### src/rtl/navigation_sequencer_pkg.sv
// Shared definitions for the navigation sequencer: state encoding, the
// "arrived" command constant and small helpers used by the control logic.
package navigation_sequencer_pkg;

  localparam int unsigned CMD_W      = 12;
  localparam int unsigned LOC_W      = 12;
  localparam int unsigned TARGET_W   = 4;
  localparam int unsigned MOVE_CNT_W = 4;

  // A calculator result of all zeroes means the rover is already at the target.
  localparam logic [CMD_W-1:0] CMD_ARRIVED = '0;

  typedef enum logic [2:0] {
    NAV_IDLE    = 3'd0,
    NAV_MEASURE = 3'd1,
    NAV_CALC    = 3'd2,
    NAV_SEND    = 3'd3,
    NAV_SETTLE  = 3'd4,
    NAV_DONE    = 3'd5,
    NAV_FAULT   = 3'd6
  } nav_state_t;

  // States that belong to an active run.
  function automatic logic state_is_busy(input nav_state_t s);
    return (s == NAV_MEASURE) || (s == NAV_CALC) ||
           (s == NAV_SEND)    || (s == NAV_SETTLE);
  endfunction

  // Counter width able to hold the larger of the two wait lengths.
  function automatic int unsigned timer_width(input int unsigned a,
                                              input int unsigned b);
    int unsigned m;
    m = (a > b) ? a : b;
    return (m < 2) ? 1 : $clog2(m + 1);
  endfunction

endpackage

### src/rtl/navigation_sequencer_wait_timer.sv
// Loadable down-counter. expired is high while the count sits at zero; a load
// of N-1 therefore flags expiry on the N-th cycle after the load edge.
module wait_timer #(
  parameter int unsigned WIDTH = 8
) (
  input  logic             clock,
  input  logic             reset,
  input  logic             load,
  input  logic [WIDTH-1:0] load_value,
  output logic             expired
);

  logic [WIDTH-1:0] count_q;
  logic [WIDTH-1:0] count_d;

  // Next count: reload on request, otherwise count down and hold at zero.
  always_comb begin
    count_d = count_q;
    if (load) begin
      count_d = load_value;
    end else if (count_q != '0) begin
      count_d = count_q - 1'b1;
    end
  end

  // Count register.
  always_ff @(posedge clock or negedge reset) begin
    if (!reset) begin
      count_q <= '0;
    end else begin
      count_q <= count_d;
    end
  end

  assign expired = (count_q == '0);

endmodule

### src/rtl/navigation_sequencer.sv
// Rover navigation sequencer: measure position, ask the path calculator for a
// move, transmit it over IR, wait for the rover to settle, repeat until the
// calculator reports arrival, the move budget runs out or a wait times out.
module navigation_sequencer
  import navigation_sequencer_pkg::*;
#(
  parameter int unsigned TIMEOUT_CYCLES = 27000000,
  parameter int unsigned SETTLE_CYCLES  = 13500000,
  parameter int unsigned MAX_MOVES      = 15
) (
  input  logic                  clock,
  input  logic                  reset,
  input  logic                  start,
  input  logic                  abort,
  input  logic [TARGET_W-1:0]   target_location,
  input  logic                  location_valid,
  input  logic [LOC_W-1:0]      rover_location,
  input  logic                  calc_done,
  input  logic [CMD_W-1:0]      calc_command,
  input  logic                  tx_done,
  output logic                  measure_start,
  output logic                  calc_enable,
  output logic [LOC_W-1:0]      calc_rover_location,
  output logic [TARGET_W-1:0]   calc_target_location,
  output logic                  tx_start,
  output logic [CMD_W-1:0]      tx_command,
  output logic                  busy,
  output logic                  arrived,
  output logic                  error,
  output logic [MOVE_CNT_W-1:0] move_count
);

  localparam int unsigned            TMR_W        = timer_width(TIMEOUT_CYCLES, SETTLE_CYCLES);
  localparam logic [TMR_W-1:0]       TIMEOUT_LOAD = TMR_W'(TIMEOUT_CYCLES - 1);
  localparam logic [TMR_W-1:0]       SETTLE_LOAD  = TMR_W'(SETTLE_CYCLES - 1);
  localparam logic [MOVE_CNT_W-1:0]  MAX_MOVES_C  = MOVE_CNT_W'(MAX_MOVES);

  nav_state_t            state_q, state_d;
  logic [TARGET_W-1:0]   target_q, target_d;
  logic [LOC_W-1:0]      rover_q, rover_d;
  logic [CMD_W-1:0]      cmd_q, cmd_d;
  logic [MOVE_CNT_W-1:0] move_count_q, move_count_d;
  logic                  arrived_q, arrived_d;
  logic                  error_q, error_d;
  logic                  measure_start_q, measure_start_d;
  logic                  tx_start_q, tx_start_d;
  logic                  calc_enable_q, calc_enable_d;
  logic                  busy_q, busy_d;

  logic                  entering;
  logic                  timer_load;
  logic [TMR_W-1:0]      timer_value;
  logic                  timer_expired;

  // One timer serves both the per-state timeout and the settle delay; it is
  // reloaded on every entry into a timed state.
  wait_timer #(
    .WIDTH(TMR_W)
  ) u_wait_timer (
    .clock     (clock),
    .reset     (reset),
    .load      (timer_load),
    .load_value(timer_value),
    .expired   (timer_expired)
  );

  // Next-state and datapath decisions; abort overrides everything else.
  always_comb begin
    state_d      = state_q;
    target_d     = target_q;
    rover_d      = rover_q;
    cmd_d        = cmd_q;
    move_count_d = move_count_q;
    arrived_d    = arrived_q;
    error_d      = error_q;

    if (abort) begin
      state_d   = NAV_IDLE;
      arrived_d = 1'b0;
      error_d   = 1'b0;
    end else begin
      case (state_q)
        NAV_IDLE, NAV_DONE, NAV_FAULT: begin
          if (start) begin
            state_d      = NAV_MEASURE;
            target_d     = target_location;
            move_count_d = '0;
            arrived_d    = 1'b0;
            error_d      = 1'b0;
          end
        end
        NAV_MEASURE: begin
          if (location_valid) begin
            rover_d = rover_location;
            state_d = NAV_CALC;
          end else if (timer_expired) begin
            state_d = NAV_FAULT;
            error_d = 1'b1;
          end
        end
        NAV_CALC: begin
          if (calc_done) begin
            if (calc_command == CMD_ARRIVED) begin
              state_d   = NAV_DONE;
              arrived_d = 1'b1;
            end else begin
              cmd_d   = calc_command;
              state_d = NAV_SEND;
              if (move_count_q < MAX_MOVES_C) begin
                move_count_d = move_count_q + 1'b1;
              end
            end
          end else if (timer_expired) begin
            state_d = NAV_FAULT;
            error_d = 1'b1;
          end
        end
        NAV_SEND: begin
          if (tx_done) begin
            state_d = NAV_SETTLE;
          end else if (timer_expired) begin
            state_d = NAV_FAULT;
            error_d = 1'b1;
          end
        end
        NAV_SETTLE: begin
          if (timer_expired) begin
            if (move_count_q < MAX_MOVES_C) begin
              state_d = NAV_MEASURE;
            end else begin
              state_d = NAV_FAULT;
              error_d = 1'b1;
            end
          end
        end
        default: begin
          state_d = NAV_IDLE;
        end
      endcase
    end

    // Outputs are derived from the next state so that, once registered, the
    // pulses land on the first cycle of the new state.
    entering        = (state_d != state_q);
    timer_load      = entering && (state_is_busy(state_d));
    timer_value     = (state_d == NAV_SETTLE) ? SETTLE_LOAD : TIMEOUT_LOAD;
    measure_start_d = entering && (state_d == NAV_MEASURE);
    tx_start_d      = entering && (state_d == NAV_SEND);
    calc_enable_d   = (state_d == NAV_CALC);
    busy_d          = state_is_busy(state_d);
  end

  // Sequencer state and registered outputs.
  always_ff @(posedge clock or negedge reset) begin
    if (!reset) begin
      state_q         <= NAV_IDLE;
      target_q        <= '0;
      rover_q         <= '0;
      cmd_q           <= '0;
      move_count_q    <= '0;
      arrived_q       <= 1'b0;
      error_q         <= 1'b0;
      measure_start_q <= 1'b0;
      tx_start_q      <= 1'b0;
      calc_enable_q   <= 1'b0;
      busy_q          <= 1'b0;
    end else begin
      state_q         <= state_d;
      target_q        <= target_d;
      rover_q         <= rover_d;
      cmd_q           <= cmd_d;
      move_count_q    <= move_count_d;
      arrived_q       <= arrived_d;
      error_q         <= error_d;
      measure_start_q <= measure_start_d;
      tx_start_q      <= tx_start_d;
      calc_enable_q   <= calc_enable_d;
      busy_q          <= busy_d;
    end
  end

  assign measure_start        = measure_start_q;
  assign calc_enable          = calc_enable_q;
  assign calc_rover_location  = rover_q;
  assign calc_target_location = target_q;
  assign tx_start             = tx_start_q;
  assign tx_command           = cmd_q;
  assign busy                 = busy_q;
  assign arrived              = arrived_q;
  assign error                = error_q;
  assign move_count           = move_count_q;

endmodule
### config.mk
export PLATFORM = ihp-sg13g2
export DESIGN_NAME = navigation_sequencer
export DESIGN_NICKNAME = d
export VERILOG_FILES = /design/src/rtl/navigation_sequencer_pkg.sv /design/src/rtl/navigation_sequencer_wait_timer.sv /design/src/rtl/navigation_sequencer.sv
export SDC_FILE = /design/constraint.sdc
export NUM_CORES = 1
export LEC_CHECK = 0
export BUFFER_PORTS_ARGS = -buffer_cell sg13g2_buf_2
export CORE_UTILIZATION = 56
export DETAILED_ROUTE_END_ITERATION = 8
export PLACE_DENSITY_LB_ADDON = 0.25
export SLEW_MARGIN = 10
export SYNTH_ARGS = -nofsm -noshare
export SYNTH_HDL_FRONTEND = slang
export SYNTH_SLANG_ARGS = --single-unit
### constraint.sdc
create_clock -name clock -period 2.1 [get_ports clock]
set_input_delay 0.315 -clock clock [delete_from_list [all_inputs] [get_ports clock]]
set_output_delay 0.315 -clock clock [all_outputs]
set_load 0.01 [all_outputs]
==> reports/metrics.csv, run 1 <==
stage,metric,value,unit
sta,finalWorstPathRequiredPeriod,1970,ps
yosys,syn-instance-count,340,
yosys,synth-warning-count,1,
yosys,postSynthNetCount,375,
route,vias,2884,
setup_path,worstSetupEndpointType,flop,
power,power.switching,0.000658,W
yosys,dominantRegCellSynth,sg13g2_dfrbpq_1,
cells_and_area,drive_gt1_share,23.5,%
sta,final-setup-viol-count,0,
route,drt_iter0_markers,158,
clock_tree,insertion_delay,330,ps
power,power.density_cell_area,460,nW/um^2
flow_run,max-cap-violations,0,
sta,slew_headroom,83.6,%
yosys,synthMuxAreaShare,10.3,%
yosys,synth.ff_latch_count,66,
setup_path,crit_slowest_cell,sg13g2_or3_2,
power,p_clk_share,28.0,%
placement,numPortBuffers,72,
sta,timing.final.hold_violations,0,
die,tap-cell-count,0,
power,report.power.total,0.00342,W
yosys,dominant_combinational_cell_family_by_area_after_synthesis,simple AND/OR/NAND/NOR gates,
global_route,grt_max_degree,17,
setup_path,worst-setup-path-type,flop to flop,
route,ant_nets,0,
clock_tree,cts-buffers-inserted,17,
sta,max_fanout_violation_count,1,
power,sequentialPowerShare,59.2,%
global_route,grt_remaining_overflow,0,
power,p_comb_share,12.8,%
yosys,synth.yosys.seq_area_share,51.8,%
die,die_x,141,um
route,drc,0,
power,power_report.internal_total,0.00276,W
power,vdd.ir_drop.worst,0.00309,V
route,avgRoutedWirePerCell,26.0,um
die,fp.dieH,141,um
setup_path,cp.arrival,2180,ps
cells_and_area,antennaDiodeCount,0,
clock_tree,cts.root.buffer_cell,sg13g2_buf_4,
global_route,grt_first_pass_wirelength,18.8,mm
cells_and_area,syn_to_final_growth,19.2,%
power,swShare,19.2,%
sta,timing.clock.skew,4.35,ps
setup_path,worstPathMaxFanout,7,
run_status,failed_checks,max-fanout violations,
global_route,vias_in_the_first_global_route,2977,
die,floorplan.initialDensity,58.1,%
route,detailedRoute.firstPassIterationCount,4,
placement,place.detailed.hpwl,9.20,mm
power,total_leakage_power,254,nW
setup_path,timing.critical_path.required,2310,ps
cells_and_area,final_nets,487,
yosys,synth-xor-area-share,2.33,%
sta,max_freq,0.508,GHz
placement,gpl_congestion,0.473,
cells_and_area,fillers,499,
yosys,synthesis.area_per_instance,18.3,um^2
clock_tree,cts_max_path_buffers,2,
setup_path,type_of_element_launching_the_critical_path,flop,
route,drt_wl_total,12.1,mm
route,post_drt_via_cell_ratio,6.22,
die,core_box_area,10700,um^2
run_status,status,"complete, but fails checks",
yosys,synthesis.area,6240,um^2
placement,placed_cells,430,
clock_tree,ctsHoldBuffers,0,
yosys,synth_cell_types,39,
die,row_count,27,
yosys,share_of_the_synthesized_area_in_compound_gates_ao_oa_aoi_oai,9.13,%
cells_and_area,final-instance-count-excl-fill,464,
sta,final.period_utilization,93.8,%
global_route,antenna_violations_before_repair,0,
clock_tree,cts_tree,done,
sta,slew_at_the_pin_with_the_worst_max_slew_slack,411,ps
setup_path,worstPathCellList,nor4_2 > nand4_1 > buf_2 > nor3_2 > buf_1 > mux2_2 > and2_2 > xnor2_1 > or3_2 > buf_1 > nand4_1,
die,total_die_area,19800,um^2
clock_tree,ctsHtreeMaxLevel,4,
clock_tree,tritoncts_num_sinks,66,
sta,final-max-slew-violation-count,0,
worst_hold_path,timing.hold.worst.class,input port to flop,
die,ioPinCount,73,
setup_path,critical-path-max-stage-delay,250,ps
clock_tree,reg_clk_slew_reported_paths,30,ps
global_route,grt_use_total,8.52,%
yosys,basic_gate_share_of_the_synthesized_area_counting_and_or_nand_and_nor_cells,22.2,%
-- cell usage after synthesis, types with 5 or more instances --
master | n | area [um^2]
sg13g2_dfrbpq_1 | 66 | 3230
sg13g2_nor2_1 | 33 | 240
sg13g2_mux2_1 | 32 | 581
sg13g2_o21ai_1 | 18 | 163
sg13g2_a21oi_1 | 17 | 154
sg13g2_nand2_1 | 17 | 123
sg13g2_nand3_1 | 17 | 154
sg13g2_nand2b_1 | 12 | 109
sg13g2_nor3_1 | 12 | 109
sg13g2_nor2b_1 | 11 | 99.8
sg13g2_a21o_1 | 9 | 114
sg13g2_buf_1 | 9 | 65.3
sg13g2_nand4_1 | 9 | 98.0
sg13g2_nor4_1 | 9 | 98.0
sg13g2_or2_1 | 8 | 72.6
sg13g2_inv_1 | 7 | 38.1
sg13g2_a22oi_1 | 6 | 65.1
sg13g2_xor2_1 | 6 | 87.1
sg13g2_a221oi_1 | 5 | 72.6
-- metrics by stage --
step	cell area, um^2	TNS [ps]	setup WS, ps	hold slack [ps]	utilization [%]
after floorplan	6240	0	356	283	-
after global placement	6940	0	131	300	64.7
after global routing	7440	-24.4	-14.0	154	69.3
final	7440	0	130	167	69.3
after CTS	7410	0	67.9	156	69.0
after detailed placement	6940	0	59.8	302	64.7
-- cells in the final DEF (no fill, tap or decap), types with 6 or more instances in the layout --
master           Yosys  routed
sg13g2_or2_1         8       8
sg13g2_inv_1         7      21
sg13g2_nor2_1       33      33
sg13g2_nand4_1       9       9
sg13g2_nand2_1      17      17
sg13g2_nand3_1      17      17
sg13g2_nor3_1       12      12
sg13g2_buf_1         9      31
sg13g2_a21o_1        9       9
sg13g2_dfrbpq_1     66      66
sg13g2_nor2b_1      11      11
sg13g2_nand2b_1     12      12
sg13g2_a22oi_1       6       6
sg13g2_nor4_1        9       9
sg13g2_a21oi_1      17      17
sg13g2_buf_2         1      77
sg13g2_mux2_1       32      32
sg13g2_xor2_1        6       6
sg13g2_buf_8         2      16
sg13g2_o21ai_1      18      18
-- sequential cells by signal, summed over array words and instances (netlist names) --
name	count
tx_command	12
error	1
calc_target_location	4
calc_enable	1
arrived	1
calc_rover_location	12
state_q	3
move_count	4
busy	1
tx_start	1
u_wait_timer.count_q	25
measure_start	1
-- power by group through the flow --
| stage | clock [W] | sequential [W] | combinational [W] |
|---|---|---|---|
| final | 0.000958 | 0.00202 | 0.000438 |
| after global routing | 0.00103 | 0.00204 | 0.000480 |
| after CTS | 0.000971 | 0.00202 | 0.000440 |
| after detailed placement | 0 | 0.00203 | 0.000434 |
| after global placement | 0 | 0.00202 | 0.000426 |
| after floorplan | 0 | 0.00204 | 0.000220 |
-- area by class of cell --
cell class / instances / area [um^2] / share of cell area, %
clock inverters: 14 / 76.2 / 1.02
flip-flops and latches: 66 / 3230 / 43.5
clock buffers: 17 / 392 / 5.27
repair buffers: 109 / 938 / 12.6
inverters: 9 / 52.6 / 0.708
multi-input cells: 249 / 2740 / 36.9
-- kinds of logic (layout without fill, tap and decap cells) --
group | count (synthesis) | after routing
simple gates | 149 | 149
flops | 66 | 66
compound gates | 55 | 55
mux | 35 | 35
buf+inv | 25 | 149
xor+xnor | 10 | 10
-- routing by layer --
layer,vias up,share of wire [%],global-route usage (%),wire (um)
Metal1,1501,-,-,-
Metal2,1326,51,20.9,6210
Metal3,55,47,14.0,5700
Metal4,2,1.4,0,169
Metal5,-,0.033,0,4
-- worst max-delay path: cells and delay by family (launching register included) --
kind | cells | cell delay (ps)
xor gates and xnor gates | 1 | 120
buffers and inverters | 3 | 400
DFF | 1 | 210
muxes | 1 | 200
and+or+nand+nor | 6 | 940
-- what timing repair did --
item                       in CTS  in global routing
resized for setup               0                  2
setup buffers                   0                  3
setup endpoints to repair       0                 20
-- path summary, 6_finish.rpt --
| path | end | start | depth (start not counted) | slack (ps) |
|---|---|---|---|---|
| setup / recovery | u_wait_timer.count_q[15] | u_wait_timer.count_q[2] | 11 | 130 |
| hold / removal | error | abort | 2 | 170 |
| setup reg to reg | u_wait_timer.count_q[15] | u_wait_timer.count_q[2] | 11 | 130 |
| hold reg to reg | u_wait_timer.count_q[24] | u_wait_timer.count_q[24] | 2 | 310 |
| max in group asynchronous | u_wait_timer.count_q[10] | reset | 3 | 1380 |
| min in group asynchronous | u_wait_timer.count_q[17] | reset | 1 | 220 |
(Power assumes the default switching activity.)
==> run 2: changes to the inputs <==
--- a/config.mk
+++ b/config.mk
@@ -6,9 +6,10 @@
 export NUM_CORES = 1
 export LEC_CHECK = 0
 export BUFFER_PORTS_ARGS = -buffer_cell sg13g2_buf_2
-export CORE_UTILIZATION = 56
+export CAP_MARGIN = 5
+export CORE_UTILIZATION = 50
 export DETAILED_ROUTE_END_ITERATION = 8
-export PLACE_DENSITY_LB_ADDON = 0.25
+export PLACE_DENSITY = 0.87
 export SLEW_MARGIN = 10
 export SYNTH_ARGS = -nofsm -noshare
 export SYNTH_HDL_FRONTEND = slang
==> constraint.sdc (replaced) <==
create_clock -name clock -period 1.7 [get_ports clock]
set_input_delay 0.255 -clock clock [delete_from_list [all_inputs] [get_ports clock]]
set_output_delay 0.255 -clock clock [all_outputs]
set_load 0.01 [all_outputs]
==> run 2 against run 1 <==
- the run ends with max-fanout violations, negative setup slack unresolved
- via count grew 8.6%
- power is 27% higher
- register-to-register slack worse by 190 ps
- sequential share of layout area fell by 2.2 points
- utilization decreased by 5.1 points
- routed wire length rose by 11%
- global-route usage grew 0.096 points
- sequential power rose by 23%
- critical path depth shrank 1
- largest power group unchanged
==> reports/metrics.csv, run 2 (synthesis results as in run 1) <==
stage,metric,value,unit
run_status,status,"complete, but fails checks",
run_status,failed_checks,"max-fanout violations, negative setup slack",
placement,numPortBuffers,72,
cells_and_area,syn_to_final_growth,25.7,%
power,power_report.internal_total,0.00346,W
clock_tree,cts.root.buffer_cell,sg13g2_buf_4,
sta,postLayoutSetupSlackWorst,-61.3,ps
sta,finalWorstPathRequiredPeriod,1760,ps
cells_and_area,layout_commonest_cell,sg13g2_buf_2,
route,drt_wl_total,13.4,mm
sta,timing.clock.skew,3.57,ps
cells_and_area,drive_gt1_share,25.4,%
power,vdd.ir_drop.worst,0.00760,V
clock_tree,ctsHoldBuffers,0,
setup_path,worstPathMaxFanout,6,
sta,slew_headroom,85.8,%
clock_tree,insertion_delay,330,ps
sta,final-max-slew-violation-count,0,
power,report.power.total,0.00433,W
route,post_drt_via_cell_ratio,6.23,
route,route.metal3.wl,5.23,mm
setup_path,worst-setup-path-type,flop to flop,
die,fp.dieH,147,um
route,drc,0,
global_route,grt_use_total,8.61,%
clock_tree,cts_max_path_buffers,2,
cells_and_area,final-instance-count-excl-fill,503,
setup_path,cp.arrival,1970,ps
route,vias,3132,
power,power.density_cell_area,552,nW/um^2
clock_tree,reg_clk_slew_reported_paths,30,ps
sta,grt_setup_unrepaired,yes,
cells_and_area,finalCoreUtilization,64.2,%
cells_and_area,register_bank_with_the_most_flops,u_wait_timer.count_q,
worst_hold_path,min_delay_path_depth,2,
die,row_count,29,
global_route,vias_in_the_first_global_route,3125,
cells_and_area,fillers,581,
sta,slew_at_the_pin_with_the_worst_max_slew_slack,356,ps
sta,max_freq,0.568,GHz
route,ant_nets,0,
route,routed-wl-metal4,882,um
sta,tns,-853,ps
flow_run,max-cap-violations,0,
setup_path,critical-path-max-stage-delay,260,ps
clock_tree,ctsHtreeMaxLevel,4,
setup_path,worstPathCellList,nor4_2 > nand4_1 > nor3_2 > buf_2 > mux2_2 > and2_2 > xnor2_1 > or3_2 > buf_2 > nand3_1,
die,total_die_area,21500,um^2
power,power.switching,0.000870,W
die,core_box_area,12200,um^2
setup_path,critical_path.reg2reg.endpoint,u_wait_timer.count_q[0],
sta,max_fanout_violation_count,1,
global_route,grt_remaining_overflow,0,
global_route,antenna_violations_before_repair,0,
placement,placed_cells,454,
setup_path,worstSetupEndpointType,flop,
cells_and_area,final_nets,526,
route,drt_iter0_markers,220,
cells_and_area,final-seq-area,3240,um^2
cells_and_area,final_cell_mix,"sg13g2_buf_2, sg13g2_dfrbpq_1, sg13g2_buf_1",
placement,gpl_congestion,0.484,
cells_and_area,antennaDiodeCount,0,
worst_hold_path,hp-start,target_location[1],
setup_path,timing.critical_path.required,1910,ps
die,die_x,147,um
clock_tree,cts_tree,done,
die,tap-cell-count,0,
cells_and_area,largest_register_ff_count,25,
die,ioPinCount,73,
setup_path,regToRegStartpoint,u_wait_timer.count_q[10],
sta,final-setup-viol-count,24,
setup_path,rr_worst_depth,10,
setup_path,timing.critical_path.mode_cell,sg13g2_buf_2,
global_route,grt_first_pass_wirelength,20.8,mm
worst_hold_path,worst_hold_path.endpoint,calc_target_location[1],
route,metal2_length,7.26,mm
die,floorplan.initialDensity,51.1,%
setup_path,crit_slowest_cell,sg13g2_or3_2,
power,p_comb_share,15.1,%
route,detailedRoute.firstPassIterationCount,4,
global_route,grt_max_degree,17,
sta,timing.final.hold_violations,0,
cells_and_area,total_area_of_multi_input_combinational_cells,2780,um^2
setup_path,rrSetupSlack,-60,ps
worst_hold_path,timing.hold.worst.class,input port to flop,
power,total_leakage_power,331,nW
power,p_clk_share,27.5,%
clock_tree,cts-buffers-inserted,17,
clock_tree,tritoncts_num_sinks,66,
setup_path,type_of_element_launching_the_critical_path,flop,
power,sequentialPowerShare,57.4,%
route,avgRoutedWirePerCell,26.6,um
sta,final.period_utilization,104,%
power,swShare,20.1,%
placement,place.detailed.hpwl,9.85,mm
[run 2: per-layer routing]
metal / track usage, % / part of all wire, %
Metal2: 23.5 / 54
Metal3: 12.0 / 39
Metal4: 0.515 / 6.6
Metal5: 0 / 0
[run 2: power by group through the flow]
stage / clock, W / combinational, W / sequential [W]
floorplan: 0 / 0.000271 / 0.00252
finish: 0.00119 / 0.000653 / 0.00249
CTS: 0.00121 / 0.000635 / 0.00248
detailed placement: 0 / 0.000590 / 0.00250
global route: 0.00129 / 0.000711 / 0.00250
global placement: 0 / 0.000568 / 0.00249
[run 2: worst max path at each step]
stage / from / end / slack [ps] / depth (start not counted)
floorplan: u_wait_timer.count_q[1] / u_wait_timer.count_q[12] / 10 / 11
global placement: calc_command[1] / u_wait_timer.count_q[12] / -70 / 10
detailed placement: calc_command[1] / u_wait_timer.count_q[3] / -100 / 10
CTS: u_wait_timer.count_q[2] / u_wait_timer.count_q[12] / -20 / 10
global route: u_wait_timer.count_q[3] / u_wait_timer.count_q[22] / -170 / 11
finish: u_wait_timer.count_q[10] / u_wait_timer.count_q[0] / -60 / 10
[run 2: through the flow]
step	hold WS, ps	worst slack, ps	instance area (um^2)
6_report	111	-61.3	7840
5_1_grt	80.6	-172	7840
4_1_cts	100	-18.2	7750
3_5_place_dp	303	-101	7150
3_3_place_gp	296	-66.6	7150
2_1_floorplan	283	11.4	6250
[run 2: repair_timing]
item | in CTS | in global routing
resized for setup | 2 | 22
hold endpoints to repair | 0 | 0
cloned | 0 | 0
endpoints found under the setup margin | 20 | 28
setup buffers | 17 | 5
pin swaps | 3 | 13
[run 2: cell type report]
type | count | area share [%]
clock inverter | 14 | 0.972
clock buffer | 17 | 5.00
timing repair buffer | 148 | 16.7
sequential | 66 | 41.3
inverter | 9 | 0.671
multi-input combinational | 249 | 35.4
[run 2: critical path, delay by kind of cell, from the launching register on]
| kind | cells | cell delay (ps) |
|---|---|---|
| and+or+nand+nor | 6 | 920 |
| buffers and inverters | 2 | 230 |
| DFF | 1 | 190 |
| xor gates and xnor gates | 1 | 110 |
| muxes | 1 | 180 |
==> run 3: changes to the inputs <==
--- a/config.mk
+++ b/config.mk
@@ -5,6 +5,7 @@
 export SDC_FILE = /design/constraint.sdc
 export NUM_CORES = 1
 export LEC_CHECK = 0
+export ABC_AREA = 1
 export BUFFER_PORTS_ARGS = -buffer_cell sg13g2_buf_2
 export CAP_MARGIN = 5
 export CORE_UTILIZATION = 50
==> run 3 against run 2 <==
- the flow still finishes with violations (max-fanout violations, negative setup slack)
- setup slack got worse by 110 ps
- utilization up 6.5 points
- count of clock-buffer cells in the layout did not move
- combinational power grew 52%
- non-clock buffer count increased by 40
- critical path type unchanged
- largest cell class unchanged
- highest routed layer is now Metal5
==> reports/metrics.csv, run 3 <==
stage,metric,value,unit
run_status,status,"complete, but fails checks",
run_status,failed_checks,"max-fanout violations, negative setup slack",
sta,slew_headroom,87.2,%
die,row_count,28,
route,post_drt_via_cell_ratio,5.69,
die,total_die_area,20900,um^2
yosys,yosys-top-cells-area,"sg13g2_dfrbpq_1, sg13g2_nand2_1, sg13g2_mux2_1",
cells_and_area,final_cell_mix,"sg13g2_buf_1, sg13g2_buf_2, sg13g2_dfrbpq_1",
global_route,grt_use_total,8.97,%
power,report.power.total,0.00490,W
yosys,synth_cell_types,29,
placement,postPlaceCellArea,7340,um^2
route,drt_iter0_markers,194,
worst_hold_path,hp-start,rover_location[9],
clock_tree,cts_max_path_buffers,2,
sta,final-setup-viol-count,26,
setup_path,worstPathMaxFanout,6,
die,die_x,145,um
cells_and_area,total_area_of_multi_input_combinational_cells,2550,um^2
yosys,dominantRegCellSynth,sg13g2_dfrbpq_1,
placement,numPortBuffers,72,
sta,max_freq,0.535,GHz
yosys,synthesis.area_per_instance,16.0,um^2
die,core_box_area,11500,um^2
power,power.density_cell_area,601,nW/um^2
clock_tree,cts.root.buffer_cell,sg13g2_buf_4,
cells_and_area,fillers,497,
yosys,synthTopCellsByCount,"sg13g2_dfrbpq_1, sg13g2_nand2_1, sg13g2_inv_1",
global_route,antenna_violations_before_repair,0,
cells_and_area,finalInstanceArea,8160,um^2
yosys,synth_top_area_share,53.8,%
placement,placed_cells,533,
route,drt_wl_total,13.8,mm
clock_tree,tritoncts_num_sinks,66,
sta,final-max-slew-violation-count,0,
yosys,syn-instance-count,376,
clock_tree,cts_tree,done,
route,ant_nets,0,
sta,slew_at_the_pin_with_the_worst_max_slew_slack,322,ps
cells_and_area,antennaDiodeCount,0,
power,total_leakage_power,275,nW
cells_and_area,drive_gt1_share,29.2,%
clock_tree,ctsHoldBuffers,0,
yosys,synth.ff_latch_count,66,
setup_path,type_of_element_launching_the_critical_path,flop,
sta,final.period_utilization,110,%
die,fp.dieH,145,um
sta,max_fanout_violation_count,1,
yosys,synth.yosys.seq_area_share,53.8,%
sta,grt_setup_unrepaired,yes,
worst_hold_path,min_delay_path_depth,2,
cells_and_area,final_nets,609,
yosys,netlist.top_cell.by_area,sg13g2_dfrbpq_1,
route,detailedRoute.firstPassIterationCount,4,
route,vias,3336,
worst_hold_path,timing.hold.worst.class,input port to flop,
clock_tree,ctsHtreeMaxLevel,4,
cells_and_area,largest_register_ff_count,25,
flow_run,max-cap-violations,0,
placement,gpl_congestion,0.511,
global_route,grt_first_pass_wirelength,21.4,mm
die,tap-cell-count,0,
setup_path,worst-setup-path-type,flop to flop,
setup_path,crit_start,u_wait_timer.count_q[12],
sta,postLayoutSetupSlackWorst,-170,ps
placement,place_ws,-220,ps
die,floorplan.initialDensity,52.1,%
sta,finalWorstPathRequiredPeriod,1870,ps
setup_path,timing.critical_path.required,1910,ps
placement,place.detailed.hpwl,9.68,mm
cells_and_area,final-seq-area,3240,um^2
setup_path,worstSetupEndpointType,flop,
cells_and_area,final-instance-count-excl-fill,586,
yosys,synthesis.area,6010,um^2
clock_tree,reg_clk_slew_reported_paths,30,ps
clock_tree,cts-buffers-inserted,17,
route,avgRoutedWirePerCell,23.5,um
route,drc,0,
power,vdd.ir_drop.worst,0.00741,V
yosys,synth-warning-count,1,
yosys,postSynthNetCount,411,
setup_path,critical_path.reg2reg.endpoint,u_wait_timer.count_q[5],
setup_path,cp.arrival,2080,ps
cells_and_area,register_bank_with_the_most_flops,u_wait_timer.count_q,
setup_path,rrSetupSlack,-170,ps
setup_path,regToRegStartpoint,u_wait_timer.count_q[12],
worst_hold_path,worst_hold_path.endpoint,calc_rover_location[9],
yosys,yosysMostFrequentCell,sg13g2_dfrbpq_1,
sta,timing.clock.skew,5.02,ps
global_route,vias_in_the_first_global_route,3227,
clock_tree,insertion_delay,330,ps
die,ioPinCount,73,
cells_and_area,layout_commonest_cell,sg13g2_buf_1,
setup_path,rr_worst_depth,20,
sta,timing.final.hold_violations,0,
cells_and_area,syn_to_final_growth,35.8,%
global_route,grt_max_degree,17,
global_route,grt_remaining_overflow,0,
[run 3: cell count changes after synthesis, moves of 7 or more]
cell / previous run / this run
sg13g2_inv_1: 7 / 50
sg13g2_a21o_1: 9 / 1
sg13g2_nor4_1: 9 / 2
sg13g2_mux2_1: 32 / 17
sg13g2_nand2_1: 17 / 63
sg13g2_nand2_2: 1 / 8
sg13g2_nand2b_1: 12 / 5
[run 3: logic make-up (layout without fill, tap and decap cells)]
kind of cell    after synthesis  in the layout  share of synthesized area, %
buf+inv                      62            272                          6.79
flops                        66             66                          53.8
xor+xnor                     11             11                          2.66
mux                          17             17                          5.13
compound gates               48             48                          7.36
simple gates                172            172                          24.3
[run 3: area by class of cell]
type	count	area share, %
Clock buffer	17	4.80
Inverter	53	3.65
Sequential cell	66	39.7
Timing Repair Buffer	188	19.7
Clock inverter	14	0.934
Multi-Input combinational cell	248	31.3
[run 3: power by group]
part           total (W)  switching, W  internal (W)
clock            0.00120      0.000466      0.000733
sequential       0.00271      0.000137       0.00257
combinational   0.000995      0.000504      0.000491
total            0.00490       0.00111       0.00380
[run 3: critical path: stages, from the launching register on]
cell and delay, ps:
sg13g2_dfrbpq_1 180, sg13g2_inv_1 50, sg13g2_nand2_2 60, sg13g2_nor2_2 60, sg13g2_nand4_1 110, sg13g2_buf_2 120, sg13g2_nor2_2 60, sg13g2_nand3_1 100
sg13g2_buf_4 110, sg13g2_nand2_1 30, sg13g2_nand2_1 50, sg13g2_nand3_1 50, sg13g2_buf_4 100, sg13g2_nand2_2 80, sg13g2_nor2_2 80, sg13g2_nand2_2 60
sg13g2_nand3_1 70, sg13g2_buf_2 110, sg13g2_nand3_1 80, sg13g2_buf_4 110, sg13g2_a21oi_2 70
[run 3: how the worst max path moves through the flow]
stage                                     to  slack, ps  depth (start not counted)
floorplan           u_wait_timer.count_q[20]        -80                         15
finish               u_wait_timer.count_q[5]       -170                         20
detailed placement   u_wait_timer.count_q[5]       -220                         18
global route        u_wait_timer.count_q[17]       -300                         20
CTS                 u_wait_timer.count_q[22]       -120                         17
global placement     u_wait_timer.count_q[7]       -150                         16
[run 3: what timing repair did]
| action | in CTS | in global routing |
|---|---|---|
| setup endpoints to repair | 27 | 29 |
| pin swaps | 15 | 15 |
| setup buffers | 19 | 6 |
| resized for setup | 23 | 21 |
[run 3: through the flow]
step / TNS [ps] / hold slack, ps / utilization, %
floorplan: -940 / 270 / -
global placement: -2010 / 280 / 63.6
detailed placement: -3760 / 283 / 63.6
CTS: -2170 / 102 / 69.7
global route: -6520 / 87.9 / 70.8
finish: -2980 / 117 / 70.8
[run 3: metal layers]
| layer | wire [um] | part of all wire (%) | GRT usage [%] | vias up |
|---|---|---|---|---|
| Metal5 | 24 | 0.17 | 0 | - |
| Metal4 | 800 | 5.8 | 0.305 | 2 |
| Metal3 | 4630 | 34 | 10.8 | 137 |
| Metal2 | 8310 | 60 | 26.9 | 1512 |
| Metal1 | - | - | - | 1685 |
